--- src/rtl/poly_feeder_pkg.sv ---
// -----------------------------------------------------------------------------
// poly_feeder_pkg
// Shared Kyber constants, coefficient widths, the feeder state encoding and the
// coefficient-store helper used by poly_feeder.
//
// Build option: POLY_FEEDER_REDUCE_EN
//   defined   -> stored value is v-3329 when v >= 3329, else v
//   undefined -> stored value is v unmodified (no subtractor built)
// -----------------------------------------------------------------------------
package poly_feeder_pkg;

   localparam int unsigned COEF_W = 16;
   localparam int unsigned VAL_W  = 12;

   localparam logic [VAL_W-1:0] KYBER_Q = 12'd3329;

   typedef enum logic [1:0] {
      ST_IDLE  = 2'd0,
      ST_FILL  = 2'd1,
      ST_DRAIN = 2'd2,
      ST_KICK  = 2'd3
   } state_t;

   // Convert the 12-bit input value into the 16-bit word kept in the buffer.
   // A 12-bit value is always below 2q, so one conditional subtract suffices.
   function automatic logic [COEF_W-1:0] coef_store(input logic [VAL_W-1:0] v);
      logic [COEF_W-1:0] res;
`ifdef POLY_FEEDER_REDUCE_EN
      if (v >= KYBER_Q) begin
         res = {4'd0, v - KYBER_Q};
      end else begin
         res = {4'd0, v};
      end
`else
      res = {4'd0, v};
`endif
      return res;
   endfunction

   // True when any of the reserved upper bits of a coefficient word is set.
   function automatic logic coef_has_junk(input logic [COEF_W-1:0] w);
      return (w[COEF_W-1:VAL_W] != 4'd0);
   endfunction

endpackage : poly_feeder_pkg

--- src/rtl/poly_feeder_buf.sv ---
// -----------------------------------------------------------------------------
// poly_buf
// N x 16 coefficient buffer (N = 2^DEPTH) with one write port and two
// registered read ports returning the even/odd pair at addresses 2k and 2k+1.
//
// Ports:
//   clk, reset      clock, asynchronous active-low reset (clears read regs)
//   wr_en/wr_addr/wr_data   write port
//   rd_en           load the read registers this cycle (otherwise they hold)
//   rd_addr_even    even address 2k of the pair to read
//   rd_even/rd_odd  registered words at 2k and 2k+1
// -----------------------------------------------------------------------------
module poly_buf
   import poly_feeder_pkg::*;
#(
   parameter int unsigned DEPTH = 4
) (
   input  logic              clk,
   input  logic              reset,
   input  logic              wr_en,
   input  logic [DEPTH-1:0]  wr_addr,
   input  logic [COEF_W-1:0] wr_data,
   input  logic              rd_en,
   input  logic [DEPTH-1:0]  rd_addr_even,
   output logic [COEF_W-1:0] rd_even,
   output logic [COEF_W-1:0] rd_odd
);

   localparam int unsigned N = 1 << DEPTH;

   logic [COEF_W-1:0] mem_q [N];
   logic [DEPTH-1:0]  rd_addr_odd;
   logic [COEF_W-1:0] rd_even_d, rd_even_q;
   logic [COEF_W-1:0] rd_odd_d,  rd_odd_q;

   assign rd_addr_odd = {rd_addr_even[DEPTH-1:1], 1'b1};

   // Storage array; contents are don't-care after reset, so no reset here.
   always_ff @(posedge clk) begin
      if (wr_en) begin
         mem_q[wr_addr] <= wr_data;
      end
   end

   // Read data with write-forwarding so a pair may be read in the same cycle
   // its last word is written (matters only for very small DEPTH).
   always_comb begin
      rd_even_d = mem_q[rd_addr_even];
      rd_odd_d  = mem_q[rd_addr_odd];
      if (wr_en && (wr_addr == rd_addr_even)) begin
         rd_even_d = wr_data;
      end else begin
         rd_even_d = mem_q[rd_addr_even];
      end
      if (wr_en && (wr_addr == rd_addr_odd)) begin
         rd_odd_d = wr_data;
      end else begin
         rd_odd_d = mem_q[rd_addr_odd];
      end
   end

   // Read registers: load on rd_en, otherwise hold the last pair.
   always_ff @(posedge clk or negedge reset) begin
      if (!reset) begin
         rd_even_q <= 16'd0;
         rd_odd_q  <= 16'd0;
      end else if (rd_en) begin
         rd_even_q <= rd_even_d;
         rd_odd_q  <= rd_odd_d;
      end
   end

   assign rd_even = rd_even_q;
   assign rd_odd  = rd_odd_q;

endmodule : poly_buf

--- src/rtl/poly_feeder.sv ---
// -----------------------------------------------------------------------------
// poly_feeder
// Collects N = 2^DEPTH coefficients over a valid/ready input, then streams them
// to a downstream NTT as N/2 back-to-back (odd, even, index) pairs and finally
// pulses ntt_set for one cycle.  FSM: IDLE -> FILL -> DRAIN -> KICK -> IDLE.
//
// Build option: POLY_FEEDER_REDUCE_EN (conditional subtract of q on store).
//
// Ports:
//   clk, reset               clock, asynchronous active-low reset
//   start                    load request, honoured only in IDLE
//   in_valid/in_ready/in_coef coefficient input handshake
//   readin                   pair valid on ntt_din_1/ntt_din_2/in_index
//   ntt_din_1/ntt_din_2      odd / even coefficient of the pair
//   in_index                 even index of the pair
//   ntt_set                  one-cycle start pulse to the NTT
//   busy                     high outside IDLE
//   err                      sticky: reserved bits seen since last start
// -----------------------------------------------------------------------------
module poly_feeder
   import poly_feeder_pkg::*;
#(
   parameter int unsigned DEPTH = 4
) (
   input  logic              clk,
   input  logic              reset,
   input  logic              start,
   input  logic              in_valid,
   output logic              in_ready,
   input  logic [COEF_W-1:0] in_coef,
   output logic              readin,
   output logic [COEF_W-1:0] ntt_din_1,
   output logic [COEF_W-1:0] ntt_din_2,
   output logic [DEPTH-1:0]  in_index,
   output logic              ntt_set,
   output logic              busy,
   output logic              err
);

   localparam logic [DEPTH-1:0] WPTR_LAST = DEPTH'((1 << DEPTH) - 1);
   localparam logic [DEPTH-1:0] PAIR_LAST = DEPTH'((1 << (DEPTH - 1)) - 1);

   state_t            state_d, state_q;
   logic [DEPTH-1:0]  wptr_d, wptr_q;
   logic [DEPTH-1:0]  pair_d, pair_q;
   logic [DEPTH-1:0]  index_d, index_q;
   logic              in_ready_d, in_ready_q;
   logic              readin_d, readin_q;
   logic              ntt_set_d, ntt_set_q;
   logic              busy_d, busy_q;
   logic              err_d, err_q;

   logic              accept;
   logic              rd_en;
   logic [DEPTH-1:0]  rd_addr;
   logic [DEPTH-1:0]  pair_next;
   logic [DEPTH-1:0]  index_next;
   logic [COEF_W-1:0] wr_data;

   assign accept     = (state_q == ST_FILL) && in_valid && in_ready_q;
   assign wr_data    = coef_store(in_coef[VAL_W-1:0]);
   assign pair_next  = pair_q + 1'b1;
   assign index_next = DEPTH'({pair_next, 1'b0});

   // Next-state and next-output logic; outputs are computed for the coming
   // state so every output comes straight from a flop.
   always_comb begin
      state_d    = state_q;
      wptr_d     = wptr_q;
      pair_d     = pair_q;
      index_d    = index_q;
      in_ready_d = in_ready_q;
      readin_d   = readin_q;
      ntt_set_d  = 1'b0;
      busy_d     = busy_q;
      err_d      = err_q;
      rd_en      = 1'b0;
      rd_addr    = index_q;

      case (state_q)
         ST_IDLE: begin
            if (start) begin
               state_d    = ST_FILL;
               wptr_d     = {DEPTH{1'b0}};
               pair_d     = {DEPTH{1'b0}};
               err_d      = 1'b0;
               in_ready_d = 1'b1;
               busy_d     = 1'b1;
            end else begin
               state_d    = ST_IDLE;
            end
         end

         ST_FILL: begin
            if (accept) begin
               wptr_d = wptr_q + 1'b1;
               if (coef_has_junk(in_coef)) begin
                  err_d = 1'b1;
               end else begin
                  err_d = err_q;
               end
               // Last word: prefetch pair 0 so it is on the outputs next cycle.
               if (wptr_q == WPTR_LAST) begin
                  state_d    = ST_DRAIN;
                  in_ready_d = 1'b0;
                  pair_d     = {DEPTH{1'b0}};
                  index_d    = {DEPTH{1'b0}};
                  rd_en      = 1'b1;
                  rd_addr    = {DEPTH{1'b0}};
                  readin_d   = 1'b1;
               end else begin
                  state_d    = ST_FILL;
               end
            end else begin
               state_d = ST_FILL;
            end
         end

         ST_DRAIN: begin
            if (pair_q == PAIR_LAST) begin
               state_d   = ST_KICK;
               readin_d  = 1'b0;
               ntt_set_d = 1'b1;
            end else begin
               pair_d    = pair_next;
               index_d   = index_next;
               rd_en     = 1'b1;
               rd_addr   = index_next;
               readin_d  = 1'b1;
            end
         end

         ST_KICK: begin
            state_d   = ST_IDLE;
            busy_d    = 1'b0;
            readin_d  = 1'b0;
         end

         default: begin
            state_d    = ST_IDLE;
            in_ready_d = 1'b0;
            readin_d   = 1'b0;
            busy_d     = 1'b0;
         end
      endcase
   end

   // State and registered outputs.
   always_ff @(posedge clk or negedge reset) begin
      if (!reset) begin
         state_q    <= ST_IDLE;
         wptr_q     <= {DEPTH{1'b0}};
         pair_q     <= {DEPTH{1'b0}};
         index_q    <= {DEPTH{1'b0}};
         in_ready_q <= 1'b0;
         readin_q   <= 1'b0;
         ntt_set_q  <= 1'b0;
         busy_q     <= 1'b0;
         err_q      <= 1'b0;
      end else begin
         state_q    <= state_d;
         wptr_q     <= wptr_d;
         pair_q     <= pair_d;
         index_q    <= index_d;
         in_ready_q <= in_ready_d;
         readin_q   <= readin_d;
         ntt_set_q  <= ntt_set_d;
         busy_q     <= busy_d;
         err_q      <= err_d;
      end
   end

   poly_buf #(
      .DEPTH (DEPTH)
   ) u_buf (
      .clk          (clk),
      .reset        (reset),
      .wr_en        (accept),
      .wr_addr      (wptr_q),
      .wr_data      (wr_data),
      .rd_en        (rd_en),
      .rd_addr_even (rd_addr),
      .rd_even      (ntt_din_2),
      .rd_odd       (ntt_din_1)
   );

   assign in_ready = in_ready_q;
   assign readin   = readin_q;
   assign in_index = index_q;
   assign ntt_set  = ntt_set_q;
   assign busy     = busy_q;
   assign err      = err_q;

endmodule : poly_feeder

--- config.mk ---
export PLATFORM = asap7
export DESIGN_NAME = poly_feeder
export DESIGN_NICKNAME = d
export VERILOG_FILES = /design/src/rtl/poly_feeder_pkg.sv /design/src/rtl/poly_feeder_buf.sv /design/src/rtl/poly_feeder.sv
export SDC_FILE = /design/constraint.sdc
export NUM_CORES = 1
export LEC_CHECK = 0
export ABC_AREA = 1
export BUFFER_PORTS_ARGS = -buffer_cell BUFx2_ASAP7_75t_R
export CAP_MARGIN = 10
export CORE_MARGIN = 1
export CORE_UTILIZATION = 61
export CORNER = WC
export CTS_BUF_LIST = BUFx4_ASAP7_75t_R
export CTS_CLUSTER_SIZE = 25
export DETAILED_ROUTE_END_ITERATION = 7
export PLACE_DENSITY = 0.81
export SKIP_LAST_GASP = 1
export SYNTH_ARGS = -nofsm -noshare
export SYNTH_HDL_FRONTEND = slang
export SYNTH_HIERARCHICAL = 1
export SYNTH_MINIMUM_KEEP_SIZE = 0
export SYNTH_SLANG_ARGS = --single-unit
--- constraint.sdc ---
# times in ps, capacitances in fF
create_clock -name clk -period 1493 [get_ports clk]
set_input_delay 149.3 -clock clk [delete_from_list [all_inputs] [get_ports clk]]
set_output_delay 149.3 -clock clk [all_outputs]
set_load 2 [all_outputs]
== Word-level counts from Yosys, hierarchy flattened ==
Memories as Yosys holds them, arrays and structs flattened. A register that Yosys moved wholly into a read port is not among the register bits.
Index checks and enable logic that the tools add are counted.

* Multiplexer cells: 38
* Reductions and logical operators: 18
* Eq/ne operators: 13
* Add/sub/neg operators: 2

{| class="wikitable"
|+ Operators by type and width
! kind !! number
|-
| $mux W16 || 2
|-
| $mux W4 || 8
|-
| $mux W1 || 16
|-
| $pmux W4 S2 || 2
|-
| $pmux W4 S3 || 1
|-
| $add A4 B1 Y4 const B || 2
|-
| $eq A4 B4 Y1 || 2
|-
| $pmux W1 S2 || 4
|-
| $pmux W2 S4 || 1
|-
| $reduce_and A4 Y1 || 2
|-
| $mux W2 || 3
|-
| $ne A2 B1 Y1 const B || 3
|-
| $ne A2 B2 Y1 const B || 3
|-
| $reduce_and A3 Y1 || 2
|-
| $reduce_bool A3 Y1 || 2
|-
| $reduce_and A5 Y1 || 1
|-
| $eq A2 B2 Y1 const B || 2
|-
| $eq A4 B3 Y1 const B || 1
|-
| $eq A4 B4 Y1 const B || 1
|-
| $logic_and A1 B1 Y1 || 4
|-
| $reduce_bool A2 Y1 || 2
|-
| $reduce_bool A4 Y1 || 1
|-
| $pmux W1 S3 || 1
|-
| $eq A2 B1 Y1 const B || 1
|-
| other kinds (3) || 4
|}

* RAM bits: 192
* Flip-flop bits (word level): 51
* Output and inout port bits: 41
* Input bits: 20
* Memories: 1

{| class="wikitable"
|+ Memories
! name !! depth !! bits a word !! rd ports !! clocked after memory_dff !! wr ports !! line !! text
|-
| u_buf.mem_q || 16 || 12 || 2 || 2 || 1 || poly_feeder_buf.sv:31 || <nowiki>logic [COEF_W-1:0] mem_q [N];</nowiki>
|}

== Depth between registers and ports, before layout ==
Gate-level depths: netlist (run 1).

* Depth after elaboration: 8
* Depth in mapped cells: 17

== Modules after synthesis ==
The synthesis (run 1) kept the hierarchy.

{| class="wikitable"
|+ By module, submodules not included
! module !! cells each !! times used !! seq. area each (µm²) !! area an instance (µm²)
|-
| poly_buf || 1688 || 1 || 86.780 || 211.862
|-
| poly_feeder || 112 || 1 || 7.203 || 15.076
|}

== Worst setup path before layout (run 1) ==
No wires, ideal clock.

* Path kind: input to register
* From: in in_valid
* To: reg u_buf.rd_even_q[14] (netlist: u_buf/rd_even[14])
* Setup time: 36.4 ps
* Setup slack: 884.8 ps
* Required time: 1456.6 ps
* Stages on the path: 14
* Data arrival time: 571.8 ps
* Buffers on the path: 2
* Cell sequence: INVx1 > NOR2x1 > NAND2x2 > OAI21x1 > OAI21x1 > BUFx6f > XNOR2x1 > NAND2x2 > INVx2 > NAND3x2 > INVx5 > BUFx12f > AO21x1 > OAI21x1

* Cells in the longest elaborated chain, start to end: 4

{| class="wikitable"
|+ RTL lines
! element !! line !! text
|-
| start, declared || poly_feeder.sv:28 || <nowiki>input logic in_valid,</nowiki>
|-
| $logic_and A1 B1 Y1 (2 in series) || poly_feeder.sv:60 || <nowiki>assign accept = (state_q == ST_FILL) && in_valid && in_ready_q;</nowiki>
|-
| $mux W1 || poly_feeder.sv:95 || <nowiki>if (accept) begin</nowiki>
|-
| $pmux W1 S2 || poly_feeder.sv:80 || <nowiki>case (state_q)</nowiki>
|-
| net rd_en || poly_feeder.sv:54 || <nowiki>logic rd_en;</nowiki>
|-
| end signal, assigned || poly_feeder_buf.sv:68 || <nowiki>rd_even_q <= rd_even_d;</nowiki>
|-
| end, declared || poly_feeder_buf.sv:33 || <nowiki>logic [COEF_W-1:0] rd_even_d, rd_even_q;</nowiki>
|}

The timed path passes the listed nets, and every way through them passes these cells.
A chain may end at the register's enable or synchronous reset.

== Final worst setup path (run 1) ==
* From: reg state_q[0]
* To: reg u_buf.rd_odd_q[5] (netlist: u_buf/rd_odd[5]) (read register of u_buf.mem_q)

* Cells in the longest elaborated chain, start to end: 5
* Elaborated cells between the ends (all ways): 8
* Classes of those cells: eq/ne: 2; mux: 4; reduce/logical: 2

{| class="wikitable"
|+ RTL lines
! element !! line !! text
|-
| start, declared || poly_feeder.sv:43 || <nowiki>state_t state_d, state_q;</nowiki>
|-
| start signal, assigned || poly_feeder.sv:161 || <nowiki>state_q <= state_d;</nowiki>
|-
| $eq A2 B1 Y1 || poly_feeder.sv:60, poly_feeder.sv:80 ||
|-
| $logic_and A1 B1 Y1 (2 in series) || poly_feeder.sv:60 ||
|-
| $mux W1 || poly_feeder.sv:95 ||
|-
| $pmux W1 S2 (*) || poly_feeder.sv:80 ||
|-
| net rd_en || poly_feeder.sv:54 ||
|-
| end, declared || poly_feeder_buf.sv:34 || <nowiki>logic [COEF_W-1:0] rd_odd_d, rd_odd_q;</nowiki>
|}

The timed path passes the listed nets; every way through them passes the cells marked *.

==> results of run 1 <==
-- how the worst max path moves through the flow --
| stage | start | end |
|---|---|---|
| 5_1_grt | state_q[0] | u_buf/rd_odd[5] |
| 2_1_floorplan | in_valid | u_buf/rd_even[14] |
| 3_5_place_dp | in_valid | u_buf/rd_even[2] |
| 6_report | state_q[0] | u_buf/rd_odd[5] |
| 4_1_cts | state_q[0] | u_buf/rd_even[2] |
| 3_3_place_gp | in_valid | u_buf/rd_even[2] |
-- worst max-delay path, cell delays in order, from the launching register on --
cell and delay, ps:
DFFASRHQNx1 129, INVx2 39, NOR2x2 35, NAND2x2 35, OAI21x1 41, OAI21x1 25
BUFx5 75, BUFx2 137, BUFx5 128, OA21x2 70, AOI21x1 16, NAND2x1 41
NAND2x1 22, NAND2x1 21, AOI21x1 23
-- per-layer routing --
layer | part of all wire, % | vias to the layer above
M1 | - | 5888
M2 | 40 | 8120
M3 | 45 | 943
M4 | 13 | 98
M5 | 2.4 | 0
M6 | 0 | 0
M7 | 0 | -
-- area by class of cell --
cell class | count | area [um^2]
inverter | 169 | 7.77
clock inverter | 9 | 0.525
clock buffer | 89 | 9.08
multi-input combinational | 1190 | 115
tap | 142 | 4.14
tie | 70 | 3.06
timing repair buffer | 92 | 6.93
fill | 1900 | 128
sequential | 307 | 94.0
-- power by group through the flow --
stage	sequential [mW]	combinational (mW)	clock (mW)
floorplan	0.430	0.501	0
global placement	0.436	0.561	0
detailed placement	0.436	0.567	0
CTS	0.430	0.569	0.153
global route	0.436	0.600	0.160
finish	0.430	0.572	0.152
-- sequential cells by signal (all words and copies together) (netlist names) --
| name | flops |
|---|---|
| u_buf/mem_q | 256 |
| u_buf/rd_even | 16 |
| u_buf/rd_odd | 16 |
| in_index | 4 |
| pair_q | 4 |
| wptr_q | 4 |
| state_q | 2 |
| busy | 1 |
| err | 1 |
| in_ready | 1 |
| ntt_set | 1 |
| readin | 1 |
-- kinds of logic after synthesis --
group	count (synthesis)	share of synthesized area [%]
other	3	0.0578
buffers and inverters	300	7.95
and+or+nand+nor	579	23.1
DFF	307	41.4
AOI/OAI and AO/OA	607	27.2
xor gates and xnor gates	4	0.296
-- metrics by stage --
step	power, mW	utilization [%]	instances	setup slack (ps)
final	1.15	65.2	2068	587
after global placement	0.997	62.6	1970	596
after detailed placement	1.00	62.6	1970	591
after CTS	1.15	65.2	2068	607
after floorplan	0.931	-	1867	885
after global routing	1.20	65.2	2068	563
-- cell usage in the layout, fill, tap and decap left out, drive strengths merged --
cell       count
OR2           37
XOR2           2
DFFHQN       256
OR3           10
NAND2        137
BUF          181
INV          178
NOR3           4
OAI21        158
TIEHI         51
AND2          21
TIELO         19
DFFASRHQN     51
AND3          13
AO21         275
OA21          74
AOI21        100
NAND3         11
XNOR2          2
NOR2         342
AND5           4
==> metrics.txt, run 1 <==
status=finished, final reports clean; Post-CTS Hold Buffers=0; CTS tree=done; LEAKAGE=2420 nW; Worst setup SP type=flip-flop; drt drc=0; CTS-repair resized insts=0; Core Area=369 um^2; Synth top cells by count=NOR2x1, AO21x1, DFFHQNx1; I/O pin cnt=61; DRT iter0 DRCs=225; Synth Register Bits=307; min Tclk post-route=906 ps; Synth top area share=32.9%; clock-pin slew on the worst setup and hold paths=29 ps; Top FF cell, synth=DFFHQNx1; vias in the first global route=13400; Final ANT Viol Nets=0; number of iterations in the first detailed-routing pass=4; fin crit share=60.7%; Final Hold Vio Count=0; Synth Cell Area=227 um^2; Sw Share=38.8%; CP Data Required Time=1626 ps; switching power=0.447 mW; Die Wd=21.3 um; hold_ws=23.9 ps; internal power=0.704 mW; r2r endpoint=u_buf/rd_odd[5]; Gate Count Post-Synth=1800; cell with the most instances after synthesis=NOR2x1; M3 wire len=2.03 mm; Die Ht=21.3 um; ANT cells=0; Port Buffers=60; Crit Path Max Fanout=63; M3 GRT Util=22.4%; Yosys Warn Count=33; fmax=1.10 GHz; CP Capture Type=flip-flop; synth unique cells=32; Via density=7.28; Area Overhead vs Synth=5.87%; M2 usage in global routing=30.1%; Slew HR=14.9%; worst vdd ir=1.55 mV; Initial Utilization=61.6%; WL/cell=2.16 um; Detail Route M4 WL=561 um; Placed Area=231 um^2; final WL=4.47 mm; RSZ-0062 raised after global routing=false; GRT Max-Usage Layer=M2; Root Buffer=BUFx4; GRT Overall Usage=11.9%; CP Class=flip-flop to flip-flop; Clk network pwr share=13.2%; clk_skew=11.6 ps; area leader, netlist=DFFHQNx1; reg2reg setup slack=587 ps; clock sinks=307; Overflow after GRT=0; R2R cell count=14; synth top area cells=DFFHQNx1, NOR2x1, AO21x1, DFFASRHQNx1, OAI21x1; HP Class=input pin to asynchronous set/reset pin; placed wire-length estimate=2.86 mm; first-pass GRT wire length=7.03 mm; Num CTS Buffers=53; sequential area share after synthesis=41.4%; RR Startpoint=state_q[0]; setup_tns=0 ps; ys async rst share=16.6%; Routability Congestion=0.587; Reg power frac=37.3%; routed length on M2=1.77 mm; Synth Area per Inst=0.126 um^2; worst-skew pair later-pin latency=146 ps; combinational share of power=49.6%; Slew @ Worst Pin=272 ps; # setup viols final=0; # rows=71; Final Cell Area=240 um^2; Critical Path AT=1039 ps; Post-CTS Setup Bufs=0; PwrDens=4800 nW/um^2; Max Cap Viol=0; NumNets Final=1903; GRT M4 Usage=3.54%; largest net degree at the start of global routing=72; share of cells above drive strength 1=18.0%; fin. max-slew vios=0; H-tree levels=2; via count=15000; largest buffer count on any clock path=3; die area=453 um^2
(Power assumes the default switching activity.)
==> inputs of run 2 (changes only) <==
==> constraint.sdc (replaced) <==
# times in ps, capacitances in fF
create_clock -name clk -period 950 [get_ports clk]
set_input_delay 95 -clock clk [delete_from_list [all_inputs] [get_ports clk]]
set_output_delay 95 -clock clk [all_outputs]
set_load 2 [all_outputs]
==> run 2 against run 1 <==
- non-clock buffer count increased by 6
- final cell count fell by 0.24%
- clock skew grew 1.1 ps
- fmax grew 15%
- largest cell class unchanged
- utilization fell by 0.067 points
- total power increased by 56%
==> metrics.txt, run 2 (synthesis results as in run 1) <==
Slew HR=18.4% (+3.5 points); Die Wd=21.3 um (unchanged); first-pass GRT wire length=7.12 mm (+1.2%); fin crit share=82.9% (+22 points); fmax=1.27 GHz (+15%); ANT cells=0 (unchanged); hold_ws=12.3 ps (-11.6 ps); number of iterations in the first detailed-routing pass=3 (-1); clk_skew=12.7 ps (+1.12 ps); worst-skew pair later-pin latency=152 ps (+6 ps); GRT Overall Usage=12.1% (+0.21 points); Via density=7.26 (-0.22%); NumNets Final=1908 (+0.26%); clock-pin slew on the worst setup and hold paths=27 ps (-2 ps); Post-CTS Setup Bufs=0 (unchanged); vias in the first global route=13700 (+1.8%); # rows=71 (unchanged); R2R cell count=14 (unchanged); CP Class=flip-flop to flip-flop; die area=453 um^2 (unchanged); clock sinks=307 (unchanged); top sig layer=M6; Final Cell Area=240 um^2 (-0.10%); H-tree levels=2 (unchanged); Routability Congestion=0.571 (-2.6%); Placed Area=231 um^2 (about the same); Detail Route M4 WL=510 um (-9.1%); largest buffer count on any clock path=3 (unchanged); total power draw=1.80 mW (+56%); CP Data Required Time=1087 ps (-539 ps); fin. max-slew vios=0 (unchanged); CP Capture Type=flip-flop; largest net degree at the start of global routing=63 (-13%); Critical Path AT=925 ps (-114 ps); Hold Path Depth=2; dpl cells=1971 (+0.051%); Max Cap Viol=0 (unchanged); routed length on M2=1.78 mm (+0.79%); WL/cell=2.19 um (+1.6%); DRT iter0 DRCs=234 (+4.0%); final WL=4.53 mm (+1.3%); Core Area=369 um^2 (unchanged); drt drc=0 (unchanged); Slew @ Worst Pin=261 ps (-11.3 ps); M3 wire len=2.13 mm (+4.8%); non-filler cells, final=2063 (-0.24%); Crit Path Max Fanout=43 (-32%); HP Class=input pin to flip-flop; setup_tns=0 ps (unchanged); I/O pin cnt=61 (unchanged); RSZ-0062 raised after global routing=false; Worst setup SP type=flip-flop; most frequent cells in the layout=NOR2x1, AO21x1, DFFHQNx1; Overflow after GRT=0 (unchanged); share of cells above drive strength 1=17.8% (-0.21 points); Area Overhead vs Synth=5.76%; most common cell after layout, fill and taps aside=NOR2x1; placed wire-length estimate=2.89 mm (+1.1%); Num CTS Buffers=52 (-1.9%); status=finished, final reports clean; worst vdd ir=2.56 mV (+65%); max reg flops=256 (unchanged); LEAKAGE=2420 nW (about the same); Final Hold Vio Count=0 (unchanged); CTS tree=done; Die Ht=21.3 um (unchanged); Port Buffers=60 (unchanged); Reg with most FFs=u_buf/mem_q; Root Buffer=BUFx4; Final ANT Viol Nets=0 (unchanged); via count=15000 (-0.46%); # setup viols final=0 (unchanged); Initial Utilization=61.6% (unchanged); min Tclk post-route=788 ps (-119 ps); PwrDens=7480 nW/um^2 (+56%)
==> run 2: worst max-delay path, stage by stage (launching register included) <==
cell and delay [ps]:
DFFASRHQNx1 125, INVx2 37, NOR2x2 33, NAND2x2 35, OAI21x1 50, OAI21x1 49, BUFx5 88, BUFx3 121
OAI21x1 41, AOI21x1 31, NOR2x1 25, NOR2x1 28, OAI21x1 25, NOR2x1 25, OAI21x1 17
==> run 2: what timing repair did <==
action	in CTS	in global routing
hold buffers	4	1
resized for setup	0	0
hold endpoints to repair	33	6
==> run 2: final timing paths <==
path                            slack, ps       start                 end
worst max-delay path                  162  state_q[0]    u_buf/rd_even[7]
worst min-delay path                   12  in_coef[3]  u_buf/mem_q[12][3]
worst max register to register        162  state_q[0]    u_buf/rd_even[7]
worst min register to register         84        busy                busy
max in group asynchronous             753       reset     u_buf/rd_odd[1]
min in group asynchronous              14       reset          state_q[0]
==> run 2: layout make-up <==
type | count | area, um^2
clock buffers | 84 | 8.57
clock inverters | 3 | 0.219
fillers | 1879 | 129
inverters | 169 | 7.77
multi-input cells | 1190 | 115
flip-flops and latches | 307 | 94.0
well taps | 142 | 4.14
tie cells | 70 | 3.06
repair buffers | 98 | 7.49
==> run 2: stage by stage <==
stage               util (%)  setup slack (ps)
global route            65.1               137
detailed placement      62.6               191
global placement        62.6               196
finish                  65.1               162
floorplan                  -               353
CTS                     65.1               184
==> run 2: routing by layer <==
metal	up-vias	track usage (%)
M7	-	0
M6	0	0
M3	895	23.8
M2	8096	30.3
M4	99	2.46
M1	5888	-
M5	2	2.59
==> run 2: report_power, final <==
part / total (mW) / internal, mW / switching [mW] / leakage (nW)
logic: 0.892 / 0.400 / 0.491 / 1340
clock network: 0.228 / 0.123 / 0.105 / 142
registers: 0.676 / 0.575 / 0.101 / 936
